--- src/rtl/edge_detect_multi_if.sv ---
// Bundle of the edge detector's level inputs, controls and pulse/flag outputs.
// master drives inputs and controls; slave is the detector side.
interface edge_detect_multi_if #(
  parameter int WIDTH = 4
);
  logic [WIDTH-1:0] in;
  logic [1:0]       mode;
  logic [WIDTH-1:0] clr;
  logic [WIDTH-1:0] out;
  logic [WIDTH-1:0] flag;
  logic             evt_any;

  modport master (output in, mode, clr, input out, flag, evt_any);
  modport slave  (input in, mode, clr, output out, flag, evt_any);
endinterface

--- src/rtl/edge_detect_multi.sv ---
// WIDTH-channel edge detector with stretched pulses, retrigger and sticky flags.
// Optional EDGE_DETECT_SYNC_EN adds a 2-flop synchroniser in front of each channel.
//
// state | meaning
// IDLE  | out low, waiting for a qualifying edge
// PULSE | out high, cnt counts remaining extra cycles down to 0
module edge_detect_multi #(
  parameter int WIDTH   = 4,
  parameter int STRETCH = 1
) (
  input  logic               clk,
  input  logic               rst,
  edge_detect_multi_if.slave bus
);
  localparam int CW = (STRETCH > 1) ? $clog2(STRETCH) : 1;
  localparam logic [CW-1:0] CNT_LOAD = CW'(STRETCH - 1);
  localparam logic IDLE  = 1'b0;
  localparam logic PULSE = 1'b1;

  logic [WIDTH-1:0]         s;
  logic [WIDTH-1:0]         prev;
  logic [WIDTH-1:0]         hit;
  logic [WIDTH-1:0]         state, state_nxt;
  logic [WIDTH-1:0][CW-1:0] cnt, cnt_nxt;
  logic [WIDTH-1:0]         flag_q, flag_nxt;
  logic                     evt_q;
  logic [WIDTH-1:0]         out_d;

`ifdef EDGE_DETECT_SYNC_EN
  logic [WIDTH-1:0] sync1, sync2;

  always_ff @(posedge clk) begin
    if (rst) begin
      sync1 <= '0;
      sync2 <= '0;
    end else begin
      sync1 <= bus.in;
      sync2 <= sync1;
    end
  end

  assign s = sync2;
`else
  assign s = bus.in;
`endif

  assign hit = ({WIDTH{bus.mode[0]}} & s & ~prev) |
               ({WIDTH{bus.mode[1]}} & ~s & prev);

  // Set wins over clear when both land in the same cycle.
  assign flag_nxt = (flag_q & ~bus.clr) | hit;

  always_ff @(posedge clk) begin
    if (rst) begin
      state  <= {WIDTH{IDLE}};
      cnt    <= '0;
      prev   <= '0;
      flag_q <= '0;
      evt_q  <= 1'b0;
    end else begin
      state  <= state_nxt;
      cnt    <= cnt_nxt;
      prev   <= s;
      flag_q <= flag_nxt;
      evt_q  <= |flag_nxt;
    end
  end

  always_comb begin
    state_nxt = state;
    cnt_nxt   = cnt;
    for (int i = 0; i < WIDTH; i++) begin
      case (state[i])
        IDLE: begin
          if (hit[i]) begin
            state_nxt[i] = PULSE;
            cnt_nxt[i]   = CNT_LOAD;
          end
        end
        default: begin
          if (hit[i]) begin
            cnt_nxt[i] = CNT_LOAD;
          end else if (cnt[i] == '0) begin
            state_nxt[i] = IDLE;
          end else begin
            cnt_nxt[i] = cnt[i] - CW'(1);
          end
        end
      endcase
    end
  end

  always_comb begin
    out_d = '0;
    for (int i = 0; i < WIDTH; i++) begin
      out_d[i] = (state[i] == PULSE);
    end
  end

  assign bus.out     = out_d;
  assign bus.flag    = flag_q;
  assign bus.evt_any = evt_q;
endmodule
--- src/flat_wrapper.sv ---
// flat-port wrapper written by rule: the top's interface ports become plain ports
module edge_detect_multi_flat 
#(
  parameter int WIDTH   = 4,
  parameter int STRETCH = 1
)
  (clk, rst, bus_in, bus_mode, bus_clr, bus_out, bus_flag, bus_evt_any);
  edge_detect_multi_if #(.WIDTH(WIDTH)) bus_i ();
  input  logic clk;
  input  logic rst;
  input wire logic [$bits(bus_i.in)-1:0] bus_in;
  input wire logic [$bits(bus_i.mode)-1:0] bus_mode;
  input wire logic [$bits(bus_i.clr)-1:0] bus_clr;
  output wire logic [$bits(bus_i.out)-1:0] bus_out;
  output wire logic [$bits(bus_i.flag)-1:0] bus_flag;
  output wire logic [$bits(bus_i.evt_any)-1:0] bus_evt_any;
  assign bus_i.in = bus_in;
  assign bus_i.mode = bus_mode;
  assign bus_i.clr = bus_clr;
  assign bus_out = bus_i.out;
  assign bus_flag = bus_i.flag;
  assign bus_evt_any = bus_i.evt_any;
  edge_detect_multi #(.WIDTH(WIDTH), .STRETCH(STRETCH)) u_core (.clk(clk), .rst(rst), .bus(bus_i));
endmodule
--- config.mk ---
export PLATFORM = asap7
export DESIGN_NAME = edge_detect_multi_flat
export DESIGN_NICKNAME = d
export VERILOG_FILES = /design/src/rtl/edge_detect_multi_if.sv /design/src/rtl/edge_detect_multi.sv /design/src/flat_wrapper.sv
export SDC_FILE = /design/constraint.sdc
export NUM_CORES = 1
export LEC_CHECK = 0
export BUFFER_PORTS_ARGS = -buffer_cell BUFx2_ASAP7_75t_R
export CAP_MARGIN = 40
export CORE_UTILIZATION = 48
export CORNER = TC
export DETAILED_ROUTE_END_ITERATION = 16
export GPL_TIMING_DRIVEN = 0
export PLACE_DENSITY = 0.77
export SYNTH_ARGS = -nofsm -noshare
export SYNTH_HDL_FRONTEND = slang
export SYNTH_SLANG_ARGS = --single-unit
--- constraint.sdc ---
# times in ps, capacitances in fF
create_clock -name clk -period 178 [get_ports clk]
set_input_delay 17.8 -clock clk [delete_from_list [all_inputs] [get_ports clk]]
set_output_delay 17.8 -clock clk [all_outputs]
set_load 1 [all_outputs]
==> results.toml, run 1 <==
[outcome]
outcome = "completed"

[setup_path]
endpoint_required_time_on_the_critical_path_ps = 210
worst_r2r_endpoint = "u_core.bus.evt_any$_SDFF_PP0_"
timing.critical_path.from_type = "flip-flop"
end_kind = "flip-flop"
r2r_start = "u_core.prev[3]$_SDFF_PP0_"
critical_path.max_stage_delay_ps = 60
critical_path.max_fanout = 2
critPathArrivalTime_ps = 195
timing.reg2reg.worst_path_depth = 4
criticalPathCategory = "flip-flop to flip-flop"
crit_path_top_delay_cell = "DFFHQNx1_ASAP7_75t_R"
ff2ff_setup_slack_ps = 15
path_cells = "AND3x2 -> AOI221x1 -> AND4x2 -> NOR2x2"
cp-startpoint = "u_core.prev[3]$_SDFF_PP0_"

[timing]
layout_worst_path_cycle_share = 0.918
finalWorstPathRequiredPeriod_ps = 163
maxSlewViolCount = 0
finalSetupTns_ps = 0
setup-violations-final = 0
rsz0062_at_grt = "false"
fmax_mhz = 6120
final.setup_skew_ps = 3.50
worst_slack_ps = 14.5
final_hold_vio_count = 0
holdWs_ps = 0.446
timing.max_slew.rel_slack = 0.832
tightest_slew_ps = 53.8

[final_layout]
syn2layout_area_growth_pct = 36.8
num_antenna_cells = 0
layout_commonest_cell = "BUFx2_ASAP7_75t_R"
layout_common_cells = "BUFx2_ASAP7_75t_R, DFFHQNx1_ASAP7_75t_R, INVx1_ASAP7_75t_R, NOR2x1_ASAP7_75t_R, AND2x2_ASAP7_75t_R"
finish.utilization = 0.717
final_net_count = 99
final_cells = 114
layout.filler_cells = 83
drive_above_1_share = 0.547
layout.cell_area.non_filler_sq_um = 10.8

[clocking]
post_cts.repair.setup_buffers = 0
clk_latency_ps = 42
cts_buffers = 3
htree_levels = 1
postCtsResizedCells = 0
cts.reportedPaths.clkPinSlew_ps = 26
tritoncts = "built"
clock_tree.root_cell = "BUFx2_ASAP7_75t_R"
clk_path_buf_depth = 2
cts.sinks = 13

[hold_path]
min-delay-path-class = "primary input to flip-flop"
min_path_cells = 3
hp-start = "bus_mode[1]"
holdPathEnd = "u_core.bus.flag[1]$_SDFF_PP0_"

[detailed_routing]
route.detailed.drc = 0
routedLengthm2_microns = 38
amount_of_wire_on_m4_after_detailed_routing_microns = 13
initial_detailed_routing_violation_count = 7
m3_wirelength_microns = 59
routed_wire_length_microns = 123
detailedRoute.firstPassIterationCount = 2
detail-route-antenna-nets = 0
drt-vias-per-instance = 4.84
routed_wire_length_per_instance_microns = 1.08
route.vias.total = 552

[floorplanning]
die_h_microns = 6.06
dieWidth_microns = 6.06
floorplan.io_pins = 21
die_area_sq_um = 36.7
design.core.area_sq_um = 15.1
core.rowCount = 14
floorplan.initialDensity = 0.524

[power]
power.switching_fraction = 0.238
comb_power_share = 0.161
power_frac_clock = 0.359
peakVddDrop_v = 0.00517
power_uw = 195
leakage_nw = 8.64
switchingPower_uw = 46.4
internal_power_uw = 149
power_density_nw_per_um2 = 18000
power_frac_seq = 0.480

[global_route]
grt_first_pass_wirelength_microns = 218
most_utilized_layer_in_the_global_route_result = "M3"
via_count_of_the_first_global_routing_pass = 592
grt_use_m3 = 0.0996
grt_util_all_layers = 0.0496
globalRoutem4Util = 0.0465
groute.layer.m2.usage = 0.0752
grt_overflow_total = 0
grt_max_degree = 9

[place]
placedCellCount = 105
port-buffer-count = 18
pre_cts_ws_ps = 13.9
dpl_cell_area_sq_um = 10.0
dp.final_hpwl_microns = 100
place_congestion = 0.497

[yosys]
seq_area_frac_synth = 0.479
synth.ff_latch_count = 13
synthesis.instances = 59
synth_fp_nets = 71
yosysWarnings = 1
synthesis.area_sq_um = 7.92
syn_area_per_cell_sq_um = 0.134
yosys.cell_types.count = 12

[flow_run]
drv_cap = 0
[cells by family (layout without fill, tap and decap cells)]
logic type / after synthesis / in the layout / share of synthesized area
simple gates: 22 / 22 / 0.262
buf+inv: 16 / 43 / 0.112
flops: 13 / 13 / 0.479
compound gates: 8 / 8 / 0.147
[critical path: cells and delay by family (launching register included)]
kind	cells	cell delay [ps]
AO/OA/AOI/OAI	1	20
flip-flops	1	60
AND/OR/NAND/NOR	3	73
[area by class of cell]
class	instances	area, sq um	share of cell area
sequential	13	3.79	0.350
multi-input combinational	30	3.24	0.299
timing repair buffer	23	1.68	0.155
tap	28	0.816	0.0754
inverter	14	0.671	0.0619
clock buffer	4	0.423	0.0390
buffer	2	0.219	0.0202
[state kept, by name, summed over array words and instances (netlist names)]
name	cells
u_core.bus.out	4
u_core.bus.evt_any	1
u_core.prev	4
u_core.bus.flag	4
[power groups by stage]
stage | Sequential, mW | Combinational [mW] | Clock [mW]
3_3_place_gp | 0.0969 | 0.0296 | 0
5_1_grt | 0.0937 | 0.0332 | 0.0728
6_report | 0.0935 | 0.0315 | 0.0699
3_5_place_dp | 0.0969 | 0.0298 | 0
2_1_floorplan | 0.0967 | 0.0198 | 0
4_1_cts | 0.0935 | 0.0317 | 0.0704
[synthesized netlist by cell type]
library cell / count / area share
DFFHQNx1_ASAP7_75t_R: 13 / 0.48
INVx1_ASAP7_75t_R: 10 / 0.055
AND2x2_ASAP7_75t_R: 8 / 0.088
NOR2x1_ASAP7_75t_R: 8 / 0.088
AND3x2_ASAP7_75t_R: 4 / 0.052
AO21x1_ASAP7_75t_R: 4 / 0.044
AOI221x1_ASAP7_75t_R: 4 / 0.10
INVx2_ASAP7_75t_R: 4 / 0.029
AND4x2_ASAP7_75t_R: 1 / 0.015
BUFx2_ASAP7_75t_R: 1 / 0.0092
BUFx6f_ASAP7_75t_R: 1 / 0.018
NOR2x2_ASAP7_75t_R: 1 / 0.018
[timing repair]
action                                 in CTS  in global routing
setup endpoints to repair                   0                  0
hold buffers                                5                  0
endpoints found under the hold margin       9                  0
[worst max path at each step]
stage	cells after the start	slack (ps)	end
final	4	15	u_core.bus.evt_any$_SDFF_PP0_
after global routing	4	11	u_core.bus.evt_any$_SDFF_PP0_
after CTS	4	16	u_core.bus.evt_any$_SDFF_PP0_
after detailed placement	4	14	u_core.bus.evt_any$_SDFF_PP0_
after global placement	4	14	u_core.bus.evt_any$_SDFF_PP0_
after floorplan	4	19	u_core.bus.evt_any$_SDFF_PP0_
[layer usage]
metal | up-vias | share of wire
M5 | 0 | 0.089
M4 | 17 | 0.11
M6 | 0 | 0
M2 | 270 | 0.31
M3 | 29 | 0.48
M1 | 236 | -
M7 | - | 0
Power figures use the tool's default switching activity.
==> run 2, diff against run 1 <==
- BUFFER_PORTS_ARGS: -buffer_cell BUFx2_ASAP7_75t_R -> default
- CORE_AREA: default -> 1 1 5.1 5.3
- CORE_UTILIZATION: 48 -> default
- DIE_AREA: default -> 0 0 6.1 6.3
- DONT_BUFFER_PORTS: default -> 1
- PLACE_DENSITY: 0.77 -> 0.66
==> run 2 against run 1 <==
  * Sequential cell count did not move
  * Wire length is 4.1% higher
  * Non-clock buffer count decreased by 3
  * Critical path depth is 1 higher
  * Combinational power down 3%
  * Maximum frequency fell by 5.6%
  * Final cell count fell by 0.88%
  * Total power down 11%
  * Critical endpoint is now u_core.bus.flag[3]$_SDFF_PP0_
  * Highest routed layer unchanged
==> results.toml, run 2 (synthesis results as in run 1) <==
[setup_path]
path_cells = "AND3x2 -> AOI221x1 -> BUFx2 -> NOR2x1 -> BUFx2"
worst_path_dominant_cell_family = "flip-flops"
end_kind = "flip-flop"
critical_path.max_fanout = 2
timing.reg2reg.worst_path_depth = 5
critical_path.max_stage_delay_ps = 61
worst_r2r_endpoint = "u_core.bus.flag[3]$_SDFF_PP0_"
ff2ff_setup_slack_ps = 5
criticalPathCategory = "flip-flop to flip-flop"
crit_buf_inv = 2
crit_path_top_delay_cell = "DFFHQNx1_ASAP7_75t_R"
r2r_start = "u_core.prev[3]$_SDFF_PP0_"
endpoint_required_time_on_the_critical_path_ps = 211
cpMostUsedCell = "BUFx2_ASAP7_75t_R"
timing.critical_path.from_type = "flip-flop"
critPathArrivalTime_ps = 206

[global_route]
grt_max_degree = 9
grt_util_all_layers = 0.0468
grt_first_pass_wirelength_microns = 222
via_count_of_the_first_global_routing_pass = 599
grt_overflow_total = 0

[final_layout]
layout.filler_cells = 90
finish.utilization = 0.643
final_net_count = 96
drive_above_1_share = 0.530
register_area_sq_um = 3.79
syn2layout_area_growth_pct = 33.1
layout_common_cells = "BUFx2_ASAP7_75t_R, DFFHQNx1_ASAP7_75t_R, INVx1_ASAP7_75t_R, NOR2x1_ASAP7_75t_R, AND2x2_ASAP7_75t_R"
multi_input_gate_area_sq_um = 3.24
layout_commonest_cell = "BUFx2_ASAP7_75t_R"
final_cells = 113
num_antenna_cells = 0

[detailed_routing]
initial_detailed_routing_violation_count = 0
detail-route-antenna-nets = 0
amount_of_wire_on_m4_after_detailed_routing_microns = 10
routed_wire_length_microns = 128
drt-vias-per-instance = 4.85
m3_wirelength_microns = 61
routedLengthm2_microns = 41
route.detailed.drc = 0
route.vias.total = 548
detailedRoute.firstPassIterationCount = 1
routed_wire_length_per_instance_microns = 1.13

[floorplanning]
die_area_sq_um = 38.4
floorplan.io_pins = 21
dieWidth_microns = 6.10
design.core.area_sq_um = 16.4
core.rowCount = 15
die_h_microns = 6.30
floorplan.initialDensity = 0.483

[hold_path]
holdPathEnd = "u_core.bus.out[2]$_SDFF_PP0_"
min-delay-path-class = "primary input to flip-flop"
hp-start = "bus_mode[0]"
min_path_cells = 3

[timing]
final.setup_skew_ps = 1.94
worst_slack_ps = 4.84
setup-violations-final = 0
final_hold_vio_count = 0
fmax_mhz = 5770
finalWorstPathRequiredPeriod_ps = 173
rsz0062_at_grt = "false"
maxSlewViolCount = 0
layout_worst_path_cycle_share = 0.973
tightest_slew_ps = 53.7
timing.max_slew.rel_slack = 0.832
finalSetupTns_ps = 0

[power]
internal_power_uw = 130
power_frac_clock = 0.285
power.switching_fraction = 0.250
leakage_nw = 8.15
power_frac_seq = 0.538
switchingPower_uw = 43.5
comb_power_share = 0.176
power_density_nw_per_um2 = 16500
peakVddDrop_v = 0.00385

[clocking]
cts.reportedPaths.clkPinSlew_ps = 23
cts.sinks = 13
post_cts.repair.setup_buffers = 0
postCtsResizedCells = 0
tritoncts = "built"
clock_tree.root_cell = "BUFx2_ASAP7_75t_R"
clk_latency_ps = 40
cts_buffers = 3
clk_path_buf_depth = 2
htree_levels = 1

[outcome]
outcome = "completed"

[place]
placedCellCount = 89
port-buffer-count = 0
dp.final_hpwl_microns = 96.9
pre_cts_ws_ps = 12.4
place_congestion = 0.478

[flow_run]
drv_cap = 0
==> run 2: worst max path at each step <==
| stage | startpoint | to | slack (ps) | cells past startpoint |
|---|---|---|---|---|
| 2_1_floorplan | u_core.prev[1]$_SDFF_PP0_ | u_core.bus.evt_any$_SDFF_PP0_ | 19 | 4 |
| 3_3_place_gp | u_core.prev[1]$_SDFF_PP0_ | u_core.bus.evt_any$_SDFF_PP0_ | 14 | 4 |
| 3_5_place_dp | u_core.prev[1]$_SDFF_PP0_ | u_core.bus.evt_any$_SDFF_PP0_ | 12 | 4 |
| 4_1_cts | u_core.prev[3]$_SDFF_PP0_ | u_core.bus.flag[3]$_SDFF_PP0_ | 5 | 5 |
| 5_1_grt | u_core.prev[2]$_SDFF_PP0_ | u_core.bus.flag[2]$_SDFF_PP0_ | 0.2 | 5 |
| 6_report | u_core.prev[3]$_SDFF_PP0_ | u_core.bus.flag[3]$_SDFF_PP0_ | 5 | 5 |
==> run 2: power by group through the flow <==
stage | Sequential, mW | Clock [mW] | Combinational [mW]
CTS | 0.0936 | 0.0505 | 0.0316
global route | 0.0937 | 0.0534 | 0.0324
floorplan | 0.0967 | 0 | 0.0198
finish | 0.0936 | 0.0496 | 0.0306
global placement | 0.0969 | 0 | 0.0214
detailed placement | 0.0970 | 0 | 0.0215
==> run 2: what timing repair did <==
action | CTS | global route
endpoints found under the hold margin | 9 | 0
hold buffers | 21 | 0
endpoints found under the setup margin | 0 | 1
==> run 2: worst min-delay path, cell delays in order <==
cell	delay, ps
AND3x2_ASAP7_75t_R	14
AO21x1_ASAP7_75t_R	16
AND2x2_ASAP7_75t_R	18
==> run 2: cell type report <==
cell class	count	area share
Tap cell	30	0.0830
Multi-Input combinational cell	30	0.307
Clock buffer	4	0.0277
Buffer	2	0.0207
Sequential cell	13	0.360
Timing Repair Buffer	20	0.138
Inverter	14	0.0636
==> run 2: routing by layer <==
layer	track usage	part of all wire	vias to the layer above
M1	-	-	230
M2	0.0776	0.32	274
M3	0.0928	0.48	25
M4	0.0241	0.078	19
M5	0.0359	0.12	0
M6	0	0	0
M7	0	0	-
==> run 2: stage by stage <==
stage | power [mW] | hold slack (ps) | area, sq um
final | 0.174 | 9.13 | 10.5
after global placement | 0.118 | 24.1 | 8.79
after detailed placement | 0.118 | 24.2 | 8.79
after floorplan | 0.117 | 23.8 | 7.92
after CTS | 0.176 | 8.64 | 10.6
after global routing | 0.180 | 7.35 | 10.5
==> run 3, diff against run 2 <==
- CORE_AREA: 1 1 5.1 5.3 -> default
- CORE_UTILIZATION: default -> 45
- DIE_AREA: 0 0 6.1 6.3 -> default
- PLACE_DENSITY: 0.66 -> default
- SKIP_CTS_REPAIR_TIMING: default -> 1
==> run 3 against run 2 <==
  * Wire length decreased by 4.7%
  * Setup slack improved by 3.4 ps
  * Sequential power about the same
  * Register-to-register slack improved by 3 ps
  * Clock skew increased by 0.69 ps
  * Die area decreased by 0.17%
  * Final area decreased by 1.4%
  * Core utilization decreased by 2.5 points
  * First-iteration DRC count increased by 2
  * Critical endpoint unchanged
==> results.toml, run 3 (synthesis results as in run 1) <==
[setup_path]
criticalPathCategory = "flip-flop to flip-flop"
timing.critical_path.from_type = "flip-flop"
end_kind = "flip-flop"
critical_path.max_fanout = 2
critPathArrivalTime_ps = 203
endpoint_required_time_on_the_critical_path_ps = 212

[timing]
final.setup_skew_ps = 2.64
setup-violations-final = 0
rsz0062_at_grt = "false"
final_hold_vio_count = 0
layout_worst_path_cycle_share = 0.954
finalSetupTns_ps = 0
tightest_slew_ps = 54.0
timing.max_slew.rel_slack = 0.831
finalWorstPathRequiredPeriod_ps = 170
holdWs_ps = 8.35
fmax_mhz = 5890
maxSlewViolCount = 0

[floorplanning]
die_area_sq_um = 38.4
floorplan.initialDensity = 0.470
die_h_microns = 6.19
floorplan.io_pins = 21
core.rowCount = 15
design.core.area_sq_um = 16.8
dieWidth_microns = 6.19

[final_layout]
drive_above_1_share = 0.519
layout.cell_area.non_filler_sq_um = 10.4
final_cells = 111
num_antenna_cells = 0
layout_commonest_cell = "BUFx2_ASAP7_75t_R"
final_net_count = 94
layout.filler_cells = 105
syn2layout_area_growth_pct = 31.3
layout_common_cells = "BUFx2_ASAP7_75t_R, DFFHQNx1_ASAP7_75t_R, INVx1_ASAP7_75t_R, NOR2x1_ASAP7_75t_R, AND2x2_ASAP7_75t_R"

[global_route]
via_count_of_the_first_global_routing_pass = 481
grt_max_degree = 9
grt_util_all_layers = 0.0417
grt_overflow_total = 0
grt_first_pass_wirelength_microns = 176

[detailed_routing]
initial_detailed_routing_violation_count = 2
m3_wirelength_microns = 52
routed_wire_length_per_instance_microns = 1.10
route.vias.total = 537
amount_of_wire_on_m4_after_detailed_routing_microns = 12
detailedRoute.firstPassIterationCount = 2
routed_wire_length_microns = 122
routedLengthm2_microns = 39
route.detailed.drc = 0
drt-vias-per-instance = 4.84
routed.top_layer = "M5"
detail-route-antenna-nets = 0

[power]
peakVddDrop_v = 0.00466
power_density_nw_per_um2 = 16700
leakage_nw = 7.93

[place]
dpl_cell_area_sq_um = 8.79
dp.final_hpwl_microns = 89.4
port-buffer-count = 0
place_congestion = 0.479
placedCellCount = 89

[clocking]
htree_levels = 1
clock_tree.root_cell = "BUFx2_ASAP7_75t_R"
clk_path_buf_depth = 2
cts_buffers = 3
clk_latency_ps = 42
cts.sinks = 13
tritoncts = "built"
cts.reportedPaths.clkPinSlew_ps = 24

[hold_path]
min-delay-path-class = "primary input to flip-flop"

[outcome]
outcome = "completed"

[flow_run]
drv_cap = 0
run 3: critical path, stage by stage (launching register included):
cell and delay [ps]:
DFFHQNx1_ASAP7_75t_R 59, AND3x2_ASAP7_75t_R 32, AOI221x1_ASAP7_75t_R 16, BUFx2_ASAP7_75t_R 26, NOR2x1_ASAP7_75t_R 9, BUFx2_ASAP7_75t_R 18
run 3: path summary, 6_finish.rpt:
kind                                                start                            end  slack (ps)  depth (start not counted)
worst max register to register  u_core.prev[3]$_SDFF_PP0_  u_core.bus.flag[3]$_SDFF_PP0_           8                          5
worst min register to register  u_core.prev[3]$_SDFF_PP0_   u_core.bus.out[3]$_SDFF_PP0_          90                          3
worst max-delay path            u_core.prev[3]$_SDFF_PP0_  u_core.bus.flag[3]$_SDFF_PP0_           8                          5
worst min-delay path                          bus_mode[0]   u_core.bus.out[3]$_SDFF_PP0_           8                          3
run 3: routing by layer:
layer  vias to the layer above  track usage
M3                          30       0.0714
M2                         258       0.0647
M4                          23       0.0269
M5                           0       0.0480
M6                           0            0
M1                         226            -
M7                           -            0
run 3: power breakdown:
part	total (mW)	internal [mW]	switching [mW]
Sequential	0.0935	0.0912	0.00232
Combinational	0.0300	0.0158	0.0141
Clock	0.0503	0.0228	0.0275
Total	0.174	0.130	0.0439
run 3: final cells by class:
cell class	count	area (sq um)	share of cell area
clock buffers	4	0.292	0.0281
well taps	30	0.875	0.0842
multi-input cells	30	3.24	0.311
inverters	14	0.671	0.0645
repair buffers	18	1.31	0.126
flip-flops and latches	13	3.79	0.365
plain buffers	2	0.219	0.0210
run 3: stage by stage:
step	util	power (mW)	worst slack, ps
finish	0.617	0.174	8.24
global route	0.617	0.179	2.41
CTS	0.539	0.166	14.8
detailed placement	0.522	0.118	13.3
global placement	0.522	0.118	12.1
floorplan	-	0.117	18.7
